[config.mk]
export PLATFORM = asap7
export DESIGN_NAME = hyperbus_phy_dispatch
export DESIGN_NICKNAME = d
export VERILOG_FILES = /design/src/rtl/hyperbus_phy_dispatch.sv
export SDC_FILE = /design/constraint.sdc
export NUM_CORES = 1
export LEC_CHECK = 0
export ABC_CLOCK_PERIOD_IN_PS = 636
export BUFFER_PORTS_ARGS = -buffer_cell BUFx2_ASAP7_75t_R
export CAP_MARGIN = 20
export CELL_PAD_IN_SITES_DETAIL_PLACEMENT = 1
export CELL_PAD_IN_SITES_GLOBAL_PLACEMENT = 1
export CORE_ASPECT_RATIO = 1.4
export CORE_UTILIZATION = 34
export CORNER = TC
export CTS_BUF_LIST = BUFx16f_ASAP7_75t_R
export CTS_CLUSTER_SIZE = 14
export DETAILED_ROUTE_END_ITERATION = 8
export PLACE_DENSITY = 0.8
export SYNTH_ARGS = -nofsm -noshare
export SYNTH_HDL_FRONTEND = slang
export SYNTH_SLANG_ARGS = --single-unit
export TNS_END_PERCENT = 100
[constraint.sdc]
# times in ps, capacitances in fF
create_clock -name clk_i -period 636 [get_ports clk_i]
set_input_delay 31.8 -clock clk_i [delete_from_list [all_inputs] [get_ports clk_i]]
set_output_delay 31.8 -clock clk_i [all_outputs]
set_load 3 [all_outputs]
[src/rtl/hyperbus_phy_dispatch.sv]
// Order FIFO: remembers which PHY each split-mode transfer was routed to.
// Latency: head visible the cycle after push; pop retires the head at the next edge.
// Backpressure: exposes full/empty; push while full and pop while empty are ignored.
module hyperbus_phy_dispatch_fifo #(
  parameter int Width    = 1,
  parameter int LogDepth = 3
) (
  input  logic             clk,
  input  logic             rst,
  input  logic             push,
  input  logic [Width-1:0] wdata,
  input  logic             pop,
  output logic [Width-1:0] rdata,
  output logic             full,
  output logic             empty
);
  localparam int Depth = 2**LogDepth;

  logic [Width-1:0]    mem [Depth];
  logic [LogDepth-1:0] wptr;
  logic [LogDepth-1:0] rptr;
  logic [LogDepth:0]   count;
  logic                do_push;
  logic                do_pop;

  assign full    = (count == (LogDepth+1)'(Depth));
  assign empty   = (count == '0);
  assign do_push = push & ~full;
  assign do_pop  = pop & ~empty;
  assign rdata   = mem[rptr];

  // pointer and occupancy bookkeeping
  always_ff @(posedge clk) begin
    if (rst) begin
      wptr  <= '0;
      rptr  <= '0;
      count <= '0;
    end else begin
      if (do_push) wptr <= wptr + LogDepth'(1);
      if (do_pop)  rptr <= rptr + LogDepth'(1);
      count <= count + (LogDepth+1)'(do_push) - (LogDepth+1)'(do_pop);
    end
  end

  // entry storage; contents are only read while count marks them live
  always_ff @(posedge clk) begin
    if (do_push) mem[wptr] <= wdata;
  end
endmodule

// Dispatcher between the AXI front-end and NumPhys PHYs: ganged broadcast or split per-address routing.
// Latency: zero-cycle combinational issue and return paths; mode changes take effect only when idle.
// Backpressure: upstream ready follows PHY readies, order FIFO space and the outstanding limit.
module hyperbus_phy_dispatch #(
  parameter int NumPhys       = 2,
  parameter int NumChips      = 2,
  parameter int AddrWidth     = 32,
  parameter int BurstWidth    = 16,
  parameter int PhyDataWidth  = 16,
  parameter int SelLsb        = 2,
  parameter int OrderLogDepth = 3
) (
  input  logic                            clk_i,
  input  logic                            rst_i,
  input  logic                            cfg_split_i,
  input  logic [AddrWidth-1:0]            trans_addr_i,
  input  logic                            trans_write_i,
  input  logic [BurstWidth-1:0]           trans_burst_i,
  input  logic [NumChips-1:0]             trans_cs_i,
  input  logic                            trans_valid_i,
  output logic                            trans_ready_o,
  output logic [NumPhys*AddrWidth-1:0]    phy_trans_addr_o,
  output logic [NumPhys-1:0]              phy_trans_write_o,
  output logic [NumPhys*BurstWidth-1:0]   phy_trans_burst_o,
  output logic [NumPhys*NumChips-1:0]     phy_trans_cs_o,
  output logic [NumPhys-1:0]              phy_trans_valid_o,
  input  logic [NumPhys-1:0]              phy_trans_ready_i,
  input  logic [NumPhys*PhyDataWidth-1:0] phy_rx_data_i,
  input  logic [NumPhys-1:0]              phy_rx_last_i,
  input  logic [NumPhys-1:0]              phy_rx_error_i,
  input  logic [NumPhys-1:0]              phy_rx_valid_i,
  output logic [NumPhys-1:0]              phy_rx_ready_o,
  output logic [NumPhys*PhyDataWidth-1:0] rx_data_o,
  output logic                            rx_last_o,
  output logic                            rx_error_o,
  output logic                            rx_valid_o,
  input  logic                            rx_ready_i,
  input  logic [NumPhys-1:0]              phy_b_error_i,
  input  logic [NumPhys-1:0]              phy_b_valid_i,
  output logic [NumPhys-1:0]              phy_b_ready_o,
  output logic                            b_error_o,
  output logic                            b_valid_o,
  input  logic                            b_ready_i,
  output logic                            mode_split_o,
  output logic                            busy_o,
  output logic                            unexpected_o
);
  localparam int SelW = $clog2(NumPhys);
  localparam int CntW = OrderLogDepth + 2;
  localparam logic [CntW-1:0] CntMax = CntW'(2 * (2**OrderLogDepth));

  logic                mode_split;
  logic [CntW-1:0]     outstanding;
  logic [CntW-1:0]     cnt_up;
  logic [CntW-1:0]     cnt_dec;
  logic [CntW-1:0]     cnt_next;
  logic [NumPhys-1:0]  sent;
  logic                unexpected;
  logic                run;
  logic                sat;
  logic [SelW-1:0]     sel;
  logic                type_full;
  logic                trans_hs;
  logic                rx_done;
  logic                b_done;
  logic                rd_push, rd_pop, rd_full, rd_empty;
  logic                wr_push, wr_pop, wr_full, wr_empty;
  logic [SelW-1:0]     rd_head;
  logic [SelW-1:0]     wr_head;

  // while reset is asserted every handshake output is forced low so PHY valids are ignored
  assign run       = ~rst_i;
  assign sat       = (outstanding >= CntMax);
  assign sel       = trans_addr_i[SelLsb +: SelW];
  assign type_full = trans_write_i ? wr_full : rd_full;

  // every PHY sees the same transfer fields; only the valids differ
  assign phy_trans_addr_o  = {NumPhys{trans_addr_i}};
  assign phy_trans_write_o = {NumPhys{trans_write_i}};
  assign phy_trans_burst_o = {NumPhys{trans_burst_i}};
  assign phy_trans_cs_o    = {NumPhys{trans_cs_i}};

  // issue: ganged stream fork or split single-PHY routing; PHY valid is withheld when the
  // transfer cannot be accepted upstream, so no PHY ever receives a duplicate
  always_comb begin
    phy_trans_valid_o = '0;
    trans_ready_o     = 1'b0;
    if (run && !sat) begin
      if (mode_split) begin
        if (!type_full) begin
          phy_trans_valid_o[sel] = trans_valid_i;
          trans_ready_o          = phy_trans_ready_i[sel];
        end
      end else begin
        phy_trans_valid_o = {NumPhys{trans_valid_i}} & ~sent;
        trans_ready_o     = trans_valid_i & (&(sent | (phy_trans_valid_o & phy_trans_ready_i)));
      end
    end
  end

  assign trans_hs = trans_valid_i & trans_ready_o;
  assign rd_push  = mode_split & trans_hs & ~trans_write_i;
  assign wr_push  = mode_split & trans_hs & trans_write_i;

  // read return: join all PHYs when ganged, follow the read-order head when split
  always_comb begin
    rx_valid_o     = 1'b0;
    rx_data_o      = '0;
    rx_last_o      = 1'b0;
    rx_error_o     = 1'b0;
    phy_rx_ready_o = '0;
    if (run) begin
      if (mode_split) begin
        if (!rd_empty) begin
          rx_valid_o                   = phy_rx_valid_i[rd_head];
          rx_data_o[PhyDataWidth-1:0]  = phy_rx_data_i[rd_head*PhyDataWidth +: PhyDataWidth];
          rx_last_o                    = phy_rx_last_i[rd_head];
          rx_error_o                   = phy_rx_error_i[rd_head];
          phy_rx_ready_o[rd_head]      = rx_ready_i & phy_rx_valid_i[rd_head];
        end
      end else begin
        rx_valid_o     = &phy_rx_valid_i;
        rx_data_o      = phy_rx_data_i;
        rx_last_o      = phy_rx_last_i[0];
        rx_error_o     = |phy_rx_error_i;
        phy_rx_ready_o = {NumPhys{rx_ready_i & rx_valid_o}};
      end
    end
  end

  // write response: same join / ordered-select scheme as the read path
  always_comb begin
    b_valid_o     = 1'b0;
    b_error_o     = 1'b0;
    phy_b_ready_o = '0;
    if (run) begin
      if (mode_split) begin
        if (!wr_empty) begin
          b_valid_o              = phy_b_valid_i[wr_head];
          b_error_o              = phy_b_error_i[wr_head];
          phy_b_ready_o[wr_head] = b_ready_i & phy_b_valid_i[wr_head];
        end
      end else begin
        b_valid_o     = &phy_b_valid_i;
        b_error_o     = |phy_b_error_i;
        phy_b_ready_o = {NumPhys{b_ready_i & b_valid_o}};
      end
    end
  end

  assign rx_done = rx_valid_o & rx_ready_i & rx_last_o;
  assign b_done  = b_valid_o & b_ready_i;
  assign rd_pop  = mode_split & rx_done;
  assign wr_pop  = mode_split & b_done;

  hyperbus_phy_dispatch_fifo #(.Width(SelW), .LogDepth(OrderLogDepth)) u_rd_order (
    .clk(clk_i), .rst(rst_i), .push(rd_push), .wdata(sel), .pop(rd_pop),
    .rdata(rd_head), .full(rd_full), .empty(rd_empty)
  );

  hyperbus_phy_dispatch_fifo #(.Width(SelW), .LogDepth(OrderLogDepth)) u_wr_order (
    .clk(clk_i), .rst(rst_i), .push(wr_push), .wdata(sel), .pop(wr_pop),
    .rdata(wr_head), .full(wr_full), .empty(wr_empty)
  );

  // next outstanding count; a read-last and a write response may retire together,
  // and a stray completion never wraps the counter below zero
  always_comb begin
    cnt_up   = outstanding + CntW'(trans_hs);
    cnt_dec  = CntW'(rx_done) + CntW'(b_done);
    cnt_next = (cnt_up >= cnt_dec) ? (cnt_up - cnt_dec) : '0;
  end

  // outstanding transfer counter
  always_ff @(posedge clk_i) begin
    if (rst_i) outstanding <= '0;
    else       outstanding <= cnt_next;
  end

  // ganged fork progress: remembers which PHYs already took the current transfer
  always_ff @(posedge clk_i) begin
    if (rst_i || mode_split || trans_hs) sent <= '0;
    else                                 sent <= sent | (phy_trans_valid_o & phy_trans_ready_i);
  end

  // mode switch only when fully idle so no transfer straddles two modes
  always_ff @(posedge clk_i) begin
    if (rst_i) mode_split <= 1'b0;
    else if (outstanding == '0 && sent == '0 && !trans_hs) mode_split <= cfg_split_i;
  end

  // sticky flag for a PHY response that has no matching order entry
  always_ff @(posedge clk_i) begin
    if (rst_i) unexpected <= 1'b0;
    else if (mode_split && ((rd_empty && |phy_rx_valid_i) || (wr_empty && |phy_b_valid_i)))
      unexpected <= 1'b1;
  end

  assign mode_split_o = mode_split;
  assign busy_o       = (outstanding != '0) | (|sent);
  assign unexpected_o = unexpected;
endmodule
### Word level (Yosys, flattened, before mapping)

Memories as Yosys holds them, arrays and structs flattened. A register that Yosys moved wholly into a read port is not among the register bits.
Cells that the tools add are included.

* add/subtract/negate cells: 11
* $lt $le $gt $ge: 8
* equality and inequality tests: 2
* shift operators: 1
* mux-type cells: 58
* bitwise gates (word level): 35
* reduce and logical (&&, ||, !) cells: 28

Operators with widths (count)
* $mux W16: 3
* $mux W1: 38
* $mux W32: 1
* $shiftx A32 B6 Y16: 1
* $and A1 B1 Y1: 18
* $mux W2: 9
* $add A3 B1 Y3 const B: 4
* $and A2 B2 Y2: 6
* $mux W3: 4
* $reduce_or A2 Y1: 6
* $logic_and A1 B1 Y1: 9
* $add A4 B1 Y4: 2
* $eq A4 B4 Y1 const B: 2
* $logic_not A4 Y1: 2
* $sub A4 B1 Y4: 2
* $not A1 Y1: 7
* $lt A1 B2 Y1 const B: 3
* $reduce_and A2 Y1: 3
* $add A5 B1 Y5: 1
* $ge A5 B2 Y1: 1
* $ge A5 B5 Y1 const B: 1
* $logic_not A5 Y1: 1
* $reduce_bool A5 Y1: 1
* $sub A5 B2 Y5: 1
* 9 further kinds: 17

* flip-flop bits (word level): 29
* memory bits (writable): 16
* input port bits: 101
* output and inout bits: 149
* word-level logic and storage cells: 155
* memories kept: 2

Memories
* u_rd_order.mem: depth 8, width 1, read ports 1, clocked after memory_dff 1, wr ports 1, line 19 `logic [Width-1:0] mem [Depth];`
* u_wr_order.mem: depth 8, width 1, read ports 1, clocked after memory_dff 1, wr ports 1, line 19

### Longest topological paths before layout

Gate-level depths: netlist of the first run.

* word-level depth: 14
* mapped depth: 14
* depth with buffers taken out: 13

### Cells and area by module

Synthesis of the first run repeated with hierarchy kept, for this count alone.

* cells, all modules: 562
* area total of the unflattened synthesis: 61.644 µm²

Modules (own cells, without submodules)
* hyperbus_phy_dispatch_fifo: instances 2, cells each 123, area an instance 16.198 µm², sequential area each 6.124 µm²
* hyperbus_phy_dispatch: instances 1, cells each 316, area an instance 29.247 µm², sequential area each 2.624 µm²

### Worst setup path before layout of the first run

OpenSTA, ideal clock, no wires.

* path kind: reg-to-reg
* start: register (tool-made name)
* end: register outstanding[3]
* setup time: 16.8 ps
* arrival: 466.6 ps
* required time: 619.2 ps
* setup slack: 152.6 ps
* cell stages (with the launch flop): 15
* buffers on the path: 1
* clock period less this slack: 483.4 ps
* cell sequence: DFFHQNx1 -> BUFx6f -> NAND2x1 -> OA211x2 -> OR3x2 -> AND3x2 -> AOI22x1 -> AOI21x1 -> XNOR2x1 -> AND2x4 -> FAx1 -> NOR2x1 -> AO21x1 -> XNOR2x2 -> AND2x2

RTL lines
* end signal, assigned: line 227 `else outstanding <= cnt_next;`
* end, declared: line 103 `logic [CntW-1:0] outstanding;`

==> results of run 1 <==
[critical path, cell delays in order (launching register included)]
cell	delay, ps
DFFHQNx1	78
NAND2x1	15
OA211x2	40
OR3x2	46
AND3x2	41
AOI22x1	58
AOI21x1	34
XNOR2x1	30
AND2x4	22
FAx1	47
NOR2x1	35
AO21x1	29
XNOR2x2	29
AND2x2	19
[layout make-up]
| cell class | count | area, sq um |
|---|---|---|
| fill | 1050 | 104 |
| multi-input combinational | 297 | 31.8 |
| sequential | 51 | 14.9 |
| timing repair buffer | 106 | 7.79 |
| tap | 112 | 3.27 |
| inverter | 40 | 1.79 |
| clock buffer | 5 | 1.60 |
| clock inverter | 3 | 0.190 |
[synth_stat cells, types with 2 or more instances]
cell      instances  share of area, %
XOR2x2            2              0.56
BUFx2           117                15
DFFHQNx1         51                26
AND2x2           40               6.1
OR2x2             4              0.61
AO221x1           2              0.51
OAI21x1           8               1.6
AO31x2            2              0.81
BUFx6f            4               1.0
OR3x1            13               2.0
AOI211x1          2              0.61
OA211x2           7               1.4
OA21x2           16               2.8
AND3x1           42               6.4
AO32x1            2              0.40
AO21x1           25               3.8
AND2x4            4               1.0
NOR2x1           24               3.6
AOI21x1           5               1.0
NOR3x1            3              0.83
FAx1              3               1.1
NAND2x1          20               3.0
NAND3x1           3              0.83
AO22x1           19               4.3
AO21x2            2              0.35
AND4x1           12               2.1
XNOR2x2          12               3.3
INVx1            38               2.9
XNOR2x1           3              0.91
OR3x2             2              0.35
OR4x1             8               1.4
XOR2x1            2              0.61
[kinds of logic (layout without fill, tap and decap cells)]
family	after synthesis	in the layout	share of synthesized area, %
compound gates	94	94	19.0
xor+xnor	19	19	5.41
fa+ha+maj	3	3	1.06
buf+inv	162	154	19.1
flops	51	51	25.8
simple gates	181	181	29.7
[worst paths after layout]
path	to
worst max-delay path	outstanding[3]
worst min-delay path	mode_split_o
worst max register to register	outstanding[3]
worst min register to register	flip-flop
[routing by layer]
layer / global-route usage (%) / vias up / routed length (um) / part of all wire [%]
M1: - / 1581 / - / -
M2: 11.8 / 2078 / 408 / 34
M3: 14.2 / 188 / 619 / 51
M4: 1.73 / 149 / 104 / 8.6
M5: 2.65 / 30 / 69 / 5.7
M6: 0.373 / 0 / 5 / 0.41
M7: 0 / - / 0 / 0
[report_power, final]
part / internal [W] / switching [W]
Combinational: 0.0000445 / 0.0000463
Sequential: 0.000103 / 0.00000557
Clock: 0.0000559 / 0.0000361
[placed cells by master, fill, tap and decap left out, types with 2 or more instances in the layout]
master	synthesis	final
OR2x2	4	4
INVx3	1	3
AO221x1	2	2
AND4x1	12	12
AOI211x1	2	2
OR3x1	13	13
XNOR2x1	3	3
NOR2x1	24	24
NOR3x1	3	3
BUFx3	0	4
INVx1	38	39
AO32x1	2	2
OA21x2	16	16
AO31x2	2	2
AND3x1	42	42
XOR2x1	2	2
OR4x1	8	8
FAx1	3	3
AO22x1	19	19
DFFHQNx1	51	51
NAND3x1	3	3
OAI21x1	8	8
BUFx2	117	102
AO21x1	25	25
AND2x4	4	4
BUFx16f	0	5
AO21x2	2	2
XNOR2x2	12	12
AND2x2	40	40
AOI21x1	5	5
OA211x2	7	7
XOR2x2	2	2
OR3x2	2	2
NAND2x1	20	20
[per-stage QoR]
stage	power (W)	hold slack (ps)	worst slack (ps)	instance area, sq um
final	0.000291	25.2	98.9	61.3
after global routing	0.000300	24.1	81.0	61.3
after floorplan	0.000202	51.2	153	57.7
after detailed placement	0.000202	63.7	95.5	59.5
after global placement	0.000201	63.7	111	59.5
after CTS	0.000294	22.8	96.7	61.3
==> flow_summary.json, run 1 <==
{
  "synthArstFlopShare_pct": 0,
  "drv_slew": 0,
  "dieArea_sq_um": 226,
  "ir_drop_uv": 2370,
  "cts_tree": "built",
  "cts-htree-levels": 2,
  "stdcell_count": 614,
  "min_period_ps": 537,
  "n_antenna_cell": 0,
  "ant_nets": 0,
  "cts_num_sinks": 51,
  "fin_worst_skew_ps": 3.40,
  "setup_tns_ps": 0,
  "core_sq_um": 166,
  "clk_path_buf_depth": 2,
  "drcViolationCount": 0,
  "hpwl_um": 994,
  "arrival_ps": 568,
  "clk_pin_slew_ps": 12,
  "ys_types": 45,
  "insertion_delay_ps": 42,
  "finish.utilization_pct": 37.0,
  "cts_resized": 0,
  "rsz0062_at_grt": "no",
  "grt.total_usage_pct": 6.35,
  "rows": 56,
  "hold_violations": 0,
  "ys_seq_area_share_pct": 25.8,
  "holdPathStages": 2,
  "drive_gt1_share_pct": 42.2,
  "clockRootBuffer": "BUFx16f",
  "yosys_warnings": 1,
  "syn_to_final_growth_pct": 6.27,
  "powerDensity_nw_per_um2": 4750,
  "max_cap_viol_count": 0,
  "place.gp.congestion": 0.516,
  "timing.final.crit_share_pct": 84.4,
  "cp_max_fo": 18,
  "max-slew-margin-rel_pct": 59.2,
  "dr.pass1.iters": 2,
  "die-width_um": 13.0,
  "grt_overflow": 0,
  "fmaxAchievable_mhz": 1860,
  "nets": 605,
  "r2r_setup_slack_ps": 99,
  "synth.cell_area_sq_um": 57.7,
  "start_kind": "flip-flop",
  "portBuffers": 102,
  "worstPathRequired_ps": 667,
  "grt_pass1_wl_mm": 1.88,
  "cts_setup_buffers": 0,
  "routed_wl_mm": 1.21,
  "worstHoldStart": "cfg_split_i",
  "first_global_vias": 4069,
  "hp-class": "in -> reg",
  "hold_buffers": 0,
  "criticalPathCategory": "reg -> reg",
  "vias": 4026,
  "dp_cells": 606,
  "syn_nets": 614,
  "ff2ff_path_depth": 13,
  "tightest_slew_ps": 131,
  "ys_dominant_reg_cell": "DFFHQNx1",
  "outcome": "finished, final reports clean",
  "routed_via_density": 6.56,
  "ys_seq_elements": 51,
  "grt_max_degree": 29,
  "io_pins": 250,
  "setup_viol": 0,
  "syn_avg_cell_area_sq_um": 0.113,
  "numCtsBuffers": 5,
  "die_y_um": 17.4,
  "synth_cells": 510,
  "wl_per_cell_um": 1.96,
  "drtIter0Drc": 70,
  "end_kind": "flip-flop",
  "p_leak_nw": 56.7,
  "initial_core_util_pct": 34.8
}
No activity file was read; power rests on OpenSTA's default activity.
==> inputs of run 2 (changes only) <==
--- a/config.mk
+++ b/config.mk
@@ -5,7 +5,7 @@
 export SDC_FILE = /design/constraint.sdc
 export NUM_CORES = 1
 export LEC_CHECK = 0
-export ABC_CLOCK_PERIOD_IN_PS = 636
+export ABC_CLOCK_PERIOD_IN_PS = 550
 export BUFFER_PORTS_ARGS = -buffer_cell BUFx2_ASAP7_75t_R
 export CAP_MARGIN = 20
 export CELL_PAD_IN_SITES_DETAIL_PLACEMENT = 1
==> constraint.sdc (replaced) <==
# times in ps, capacitances in fF
create_clock -name clk_i -period 550 [get_ports clk_i]
set_input_delay 27.5 -clock clk_i [delete_from_list [all_inputs] [get_ports clk_i]]
set_output_delay 27.5 -clock clk_i [all_outputs]
set_load 3 [all_outputs]
==> flow_summary.json, run 2 (synthesis gave the netlist of run 1 again) <==
{
  "routed_wl_mm": 1.23,
  "cpPeakStageDelay_ps": 79,
  "cp_max_fo": 9,
  "routed_via_density": 6.57,
  "max-slew-margin-rel_pct": 66.8,
  "dr.pass1.iters": 3,
  "drcViolationCount": 0,
  "rsz0062_at_grt": "no",
  "final_area_sq_um": 61.7,
  "syn_to_final_growth_pct": 6.93,
  "place_area_sq_um": 59.6,
  "m3_length_um": 637,
  "clk_path_buf_depth": 2,
  "cp_top_family": "simple AND/OR/NAND/NOR gates",
  "cp_cell_sequence": "NAND2x1, OA211x2, OR3x2, NAND3x1, AO31x2, AOI21x1, XNOR2x1, AND2x4, FAx1, NOR2x1, AO21x1, XNOR2x2, AND2x2",
  "final_common_cell": "BUFx2",
  "fin_worst_skew_ps": 2.96,
  "grt_pass1_wl_mm": 1.89,
  "m4WireLength_um": 93,
  "clk_pin_slew_ps": 12,
  "outcome": "finished, final reports clean",
  "final_cell_mix": "102 x BUFx2, 51 x DFFHQNx1, 42 x AND3x1",
  "m3_usage_pct": 14.4,
  "end_kind": "flip-flop",
  "min_period_ps": 501,
  "first_global_vias": 3983,
  "die_y_um": 17.4,
  "core_sq_um": 166,
  "insertion_delay_ps": 42,
  "hold_buffers": 0,
  "arrival_ps": 531,
  "grt_util_m2_pct": 12.1,
  "initial_core_util_pct": 34.8,
  "hpwl_mm": 1.01,
  "start_kind": "flip-flop",
  "drtIter0Drc": 58,
  "tightest_slew_ps": 106,
  "criticalPathCategory": "reg -> reg",
  "io_pins": 250,
  "p_leak_nw": 57.4,
  "cts_num_sinks": 51,
  "powerDensity_nw_per_um2": 5690,
  "cts-htree-levels": 2,
  "cts_tree": "built",
  "nets": 606,
  "drt-m2-wl_um": 425,
  "wl_per_cell_um": 2.00,
  "place.gp.congestion": 0.513,
  "max_cap_viol_count": 0,
  "hold_violations": 0,
  "n_antenna_cell": 0,
  "grt_max_degree": 30,
  "vias": 4043,
  "portBuffers": 102,
  "hp-class": "in -> reg",
  "cts_resized": 0,
  "cts_setup_buffers": 0,
  "setup_viol": 0,
  "m4_usage_pct": 1.70,
  "setup_tns_ps": 0,
  "drv_slew": 0,
  "fmaxAchievable_mhz": 2000,
  "drive_gt1_share_pct": 42.3,
  "fill_cells": 1052,
  "rows": 56,
  "worstPathRequired_ps": 580,
  "timing.final.crit_share_pct": 91.0,
  "crit_buf_inv": 0,
  "ir_drop_uv": 2240,
  "numCtsBuffers": 5,
  "clockRootBuffer": "BUFx16f",
  "ant_nets": 0,
  "grt_busiest_layer": "M3",
  "dieArea_sq_um": 226,
  "slowest_stage": "DFFHQNx1",
  "die-width_um": 13.0,
  "grt_overflow": 0,
  "grt.total_usage_pct": 6.43
}
[run 2: cell types whose count changed in the layout (fill, tap and decap cells not counted)]
cell	delta
BUFx3	+1
BUFx16f	+1
INVx3	-2
INVx6	+1
[run 2: path summary, 6_finish.rpt]
kind	start	endpoint	slack, ps	cells after the start
max	flip-flop	outstanding[3]	49	13
min	cfg_split_i	mode_split_o	21	2
max reg2reg	flip-flop	outstanding[3]	49	13
min reg2reg	u_wr_order.rptr[2]	flip-flop	66	2
[run 2: metrics by stage]
stage | std cells | power, W | setup slack [ps] | hold slack (ps) | util (%)
after CTS | 615 | 0.000353 | 50.4 | 19.0 | 37.2
after global routing | 615 | 0.000360 | 33.0 | 19.1 | 37.2
after global placement | 607 | 0.000232 | 61.2 | 55.1 | 35.9
final | 615 | 0.000351 | 49.5 | 20.7 | 37.2
after floorplan | 510 | 0.000233 | 66.6 | 46.9 | -
after detailed placement | 607 | 0.000234 | 48.3 | 55.1 | 35.9
[run 2: worst reg2reg max path: cells and delay by family, from the launching register on]
kind                     cells  stage delay [ps]
adder cells (fa/ha/maj)      1               47
AND/OR/NAND/NOR              6              166
AO/OA/AOI/OAI                4              139
flip-flops                   1               79
XOR/XNOR                     2               59
[run 2: area by class of cell]
class	count	area [sq um]	area share, %
clock buffers	6	1.92	3.12
clock inverters	2	0.160	0.260
inverters	40	1.79	2.91
multi-input cells	297	31.8	51.5
flip-flops and latches	51	14.9	24.1
well taps	112	3.27	5.30
repair buffers	107	7.87	12.8
[run 2: routing by layer]
| layer | vias to the layer above | share of wire [%] |
|---|---|---|
| M1 | 1583 | - |
| M2 | 2119 | 35 |
| M3 | 167 | 52 |
| M4 | 144 | 7.6 |
| M5 | 30 | 5.5 |
| M6 | 0 | 0.41 |
| M7 | - | 0 |
[run 2: where the power goes]
group / internal, W / switching (W)
combinational: 0.0000514 / 0.0000540
sequential: 0.000119 / 0.00000587
clock: 0.0000770 / 0.0000438
total: 0.000247 / 0.000104
==> inputs of run 3 (changes only) <==
--- a/config.mk
+++ b/config.mk
@@ -5,18 +5,18 @@
 export SDC_FILE = /design/constraint.sdc
 export NUM_CORES = 1
 export LEC_CHECK = 0
-export ABC_CLOCK_PERIOD_IN_PS = 550
+export ABC_CLOCK_PERIOD_IN_PS = 630
 export BUFFER_PORTS_ARGS = -buffer_cell BUFx2_ASAP7_75t_R
 export CAP_MARGIN = 20
 export CELL_PAD_IN_SITES_DETAIL_PLACEMENT = 1
 export CELL_PAD_IN_SITES_GLOBAL_PLACEMENT = 1
 export CORE_ASPECT_RATIO = 1.4
-export CORE_UTILIZATION = 34
+export CORE_UTILIZATION = 36
 export CORNER = TC
 export CTS_BUF_LIST = BUFx16f_ASAP7_75t_R
 export CTS_CLUSTER_SIZE = 14
 export DETAILED_ROUTE_END_ITERATION = 8
-export PLACE_DENSITY = 0.8
+export PLACE_DENSITY = 0.85
 export SYNTH_ARGS = -nofsm -noshare
 export SYNTH_HDL_FRONTEND = slang
 export SYNTH_SLANG_ARGS = --single-unit
==> constraint.sdc (replaced) <==
# times in ps, capacitances in fF
create_clock -name clk_i -period 630 [get_ports clk_i]
set_input_delay 31.5 -clock clk_i [delete_from_list [all_inputs] [get_ports clk_i]]
set_output_delay 31.5 -clock clk_i [all_outputs]
set_load 3 [all_outputs]
==> flow_summary.json, run 3 (synthesis gave the netlist of run 1 again) <==
{
  "core_sq_um": 158,
  "cp_max_fo": 18,
  "syn_to_final_growth_pct": 6.04,
  "switchingPower_w": 0.0000904,
  "arrival_ps": 572,
  "internal_power_w": 0.000205,
  "fin_worst_skew_ps": 3.24,
  "vias": 4065,
  "fmaxAchievable_mhz": 1850,
  "start_kind": "flip-flop",
  "final_common_cell": "BUFx2",
  "max-slew-margin-rel_pct": 67.9,
  "pwr-share-seq_pct": 36.7,
  "die-width_um": 12.7,
  "rows": 55,
  "numCtsBuffers": 5,
  "cts-htree-levels": 2,
  "insertion_delay_ps": 42,
  "setup_tns_ps": 0,
  "min_period_ps": 541,
  "fill_cells": 987,
  "dr.pass1.iters": 2,
  "hold_buffers": 0,
  "cts_tree": "built",
  "grt_max_degree": 35,
  "place_area_sq_um": 59.3,
  "hpwl_mm": 1.00,
  "drive_gt1_share_pct": 42.2,
  "cts_resized": 0,
  "portBuffers": 102,
  "hold_violations": 0,
  "nets": 603,
  "n_antenna_cell": 0,
  "p_leak_nw": 56.7,
  "hp-class": "in -> reg",
  "dieArea_sq_um": 216,
  "drt-m2-wl_um": 408,
  "combPwrFrac_pct": 31.2,
  "first_global_vias": 4023,
  "timing.final.crit_share_pct": 85.9,
  "powerDensity_nw_per_um2": 4830,
  "grt_overflow": 0,
  "clkPwrFrac_pct": 32.1,
  "m4WireLength_um": 97,
  "end_kind": "flip-flop",
  "rsz0062_at_grt": "no",
  "clk_path_buf_depth": 2,
  "place.gp.congestion": 0.531,
  "final_cell_mix": "102 x BUFx2, 51 x DFFHQNx1, 42 x AND3x1",
  "ir_drop_uv": 1790,
  "cts_setup_buffers": 0,
  "ant_nets": 0,
  "grt.total_usage_pct": 6.86,
  "io_pins": 250,
  "drtIter0Drc": 63,
  "swShare_pct": 30.6,
  "clockRootBuffer": "BUFx16f",
  "criticalPathCategory": "reg -> reg",
  "cts_num_sinks": 51,
  "m3_length_um": 634,
  "wl_per_cell_um": 2.00,
  "final_area_sq_um": 61.1,
  "max_cap_viol_count": 0,
  "outcome": "finished, final reports clean",
  "top_layer_used": "M6",
  "routed_wl_mm": 1.22,
  "drv_slew": 0,
  "clk_pin_slew_ps": 12,
  "tightest_slew_ps": 103,
  "initial_core_util_pct": 36.5,
  "worstPathRequired_ps": 661,
  "die_y_um": 17.0,
  "drcViolationCount": 0,
  "setup_viol": 0,
  "routed_via_density": 6.66,
  "grt_pass1_wl_mm": 1.93
}
## run 3: critical path, stage by stage (launching register included)
cell	delay, ps
DFFHQNx1	78
NAND2x1	15
OA211x2	40
OR3x2	46
AND3x2	41
AOI22x1	58
AOI21x1	34
XNOR2x1	31
AND2x4	22
FAx1	47
NOR2x1	35
AO21x1	30
XNOR2x2	29
AND2x2	19
## run 3: stage by stage
step	power, W	std cells	hold WS (ps)	worst slack, ps	util (%)
floorplan	0.000204	510	50.9	147	-
global placement	0.000202	602	63.1	104	37.5
detailed placement	0.000204	602	63.1	87.8	37.5
CTS	0.000298	610	24.3	90.4	38.7
global route	0.000304	610	24.3	69.0	38.7
finish	0.000296	610	24.9	88.8	38.7
## run 3: path summary, 6_finish.rpt
| kind | start | to | slack (ps) | depth (start not counted) |
|---|---|---|---|---|
| worst max-delay path | flip-flop | outstanding[3] | 89 | 13 |
| worst min-delay path | cfg_split_i | mode_split_o | 25 | 2 |
| worst max register to register | flip-flop | outstanding[3] | 89 | 13 |
| worst min register to register | u_rd_order.mem[2] | u_rd_order.mem[2] | 66 | 2 |
## run 3: power groups by stage
stage	Combinational [W]	Sequential (W)	Clock [W]
2_1_floorplan	0.0000948	0.000109	0
3_3_place_gp	0.0000911	0.000111	0
3_5_place_dp	0.0000926	0.000111	0
4_1_cts	0.0000929	0.000108	0.0000961
5_1_grt	0.0000964	0.000109	0.0000986
6_report	0.0000923	0.000108	0.0000949
## run 3: per-layer routing
layer / vias up / GRT usage (%)
M2: 2122 / 12.7
M1: 1579 / -
M3: 178 / 15.2
M7: - / 0
M6: 0 / 0.410
M5: 30 / 3.18
M4: 156 / 1.81
## run 3: cell type report
cell class / instances / area, sq um / share of cell area (%)
multi-input cells: 297 / 31.8 / 52.0
flip-flops and latches: 51 / 14.9 / 24.3
repair buffers: 104 / 7.67 / 12.5
well taps: 110 / 3.21 / 5.25
inverters: 40 / 1.79 / 2.93
clock buffers: 5 / 1.60 / 2.62
clock inverters: 3 / 0.233 / 0.381
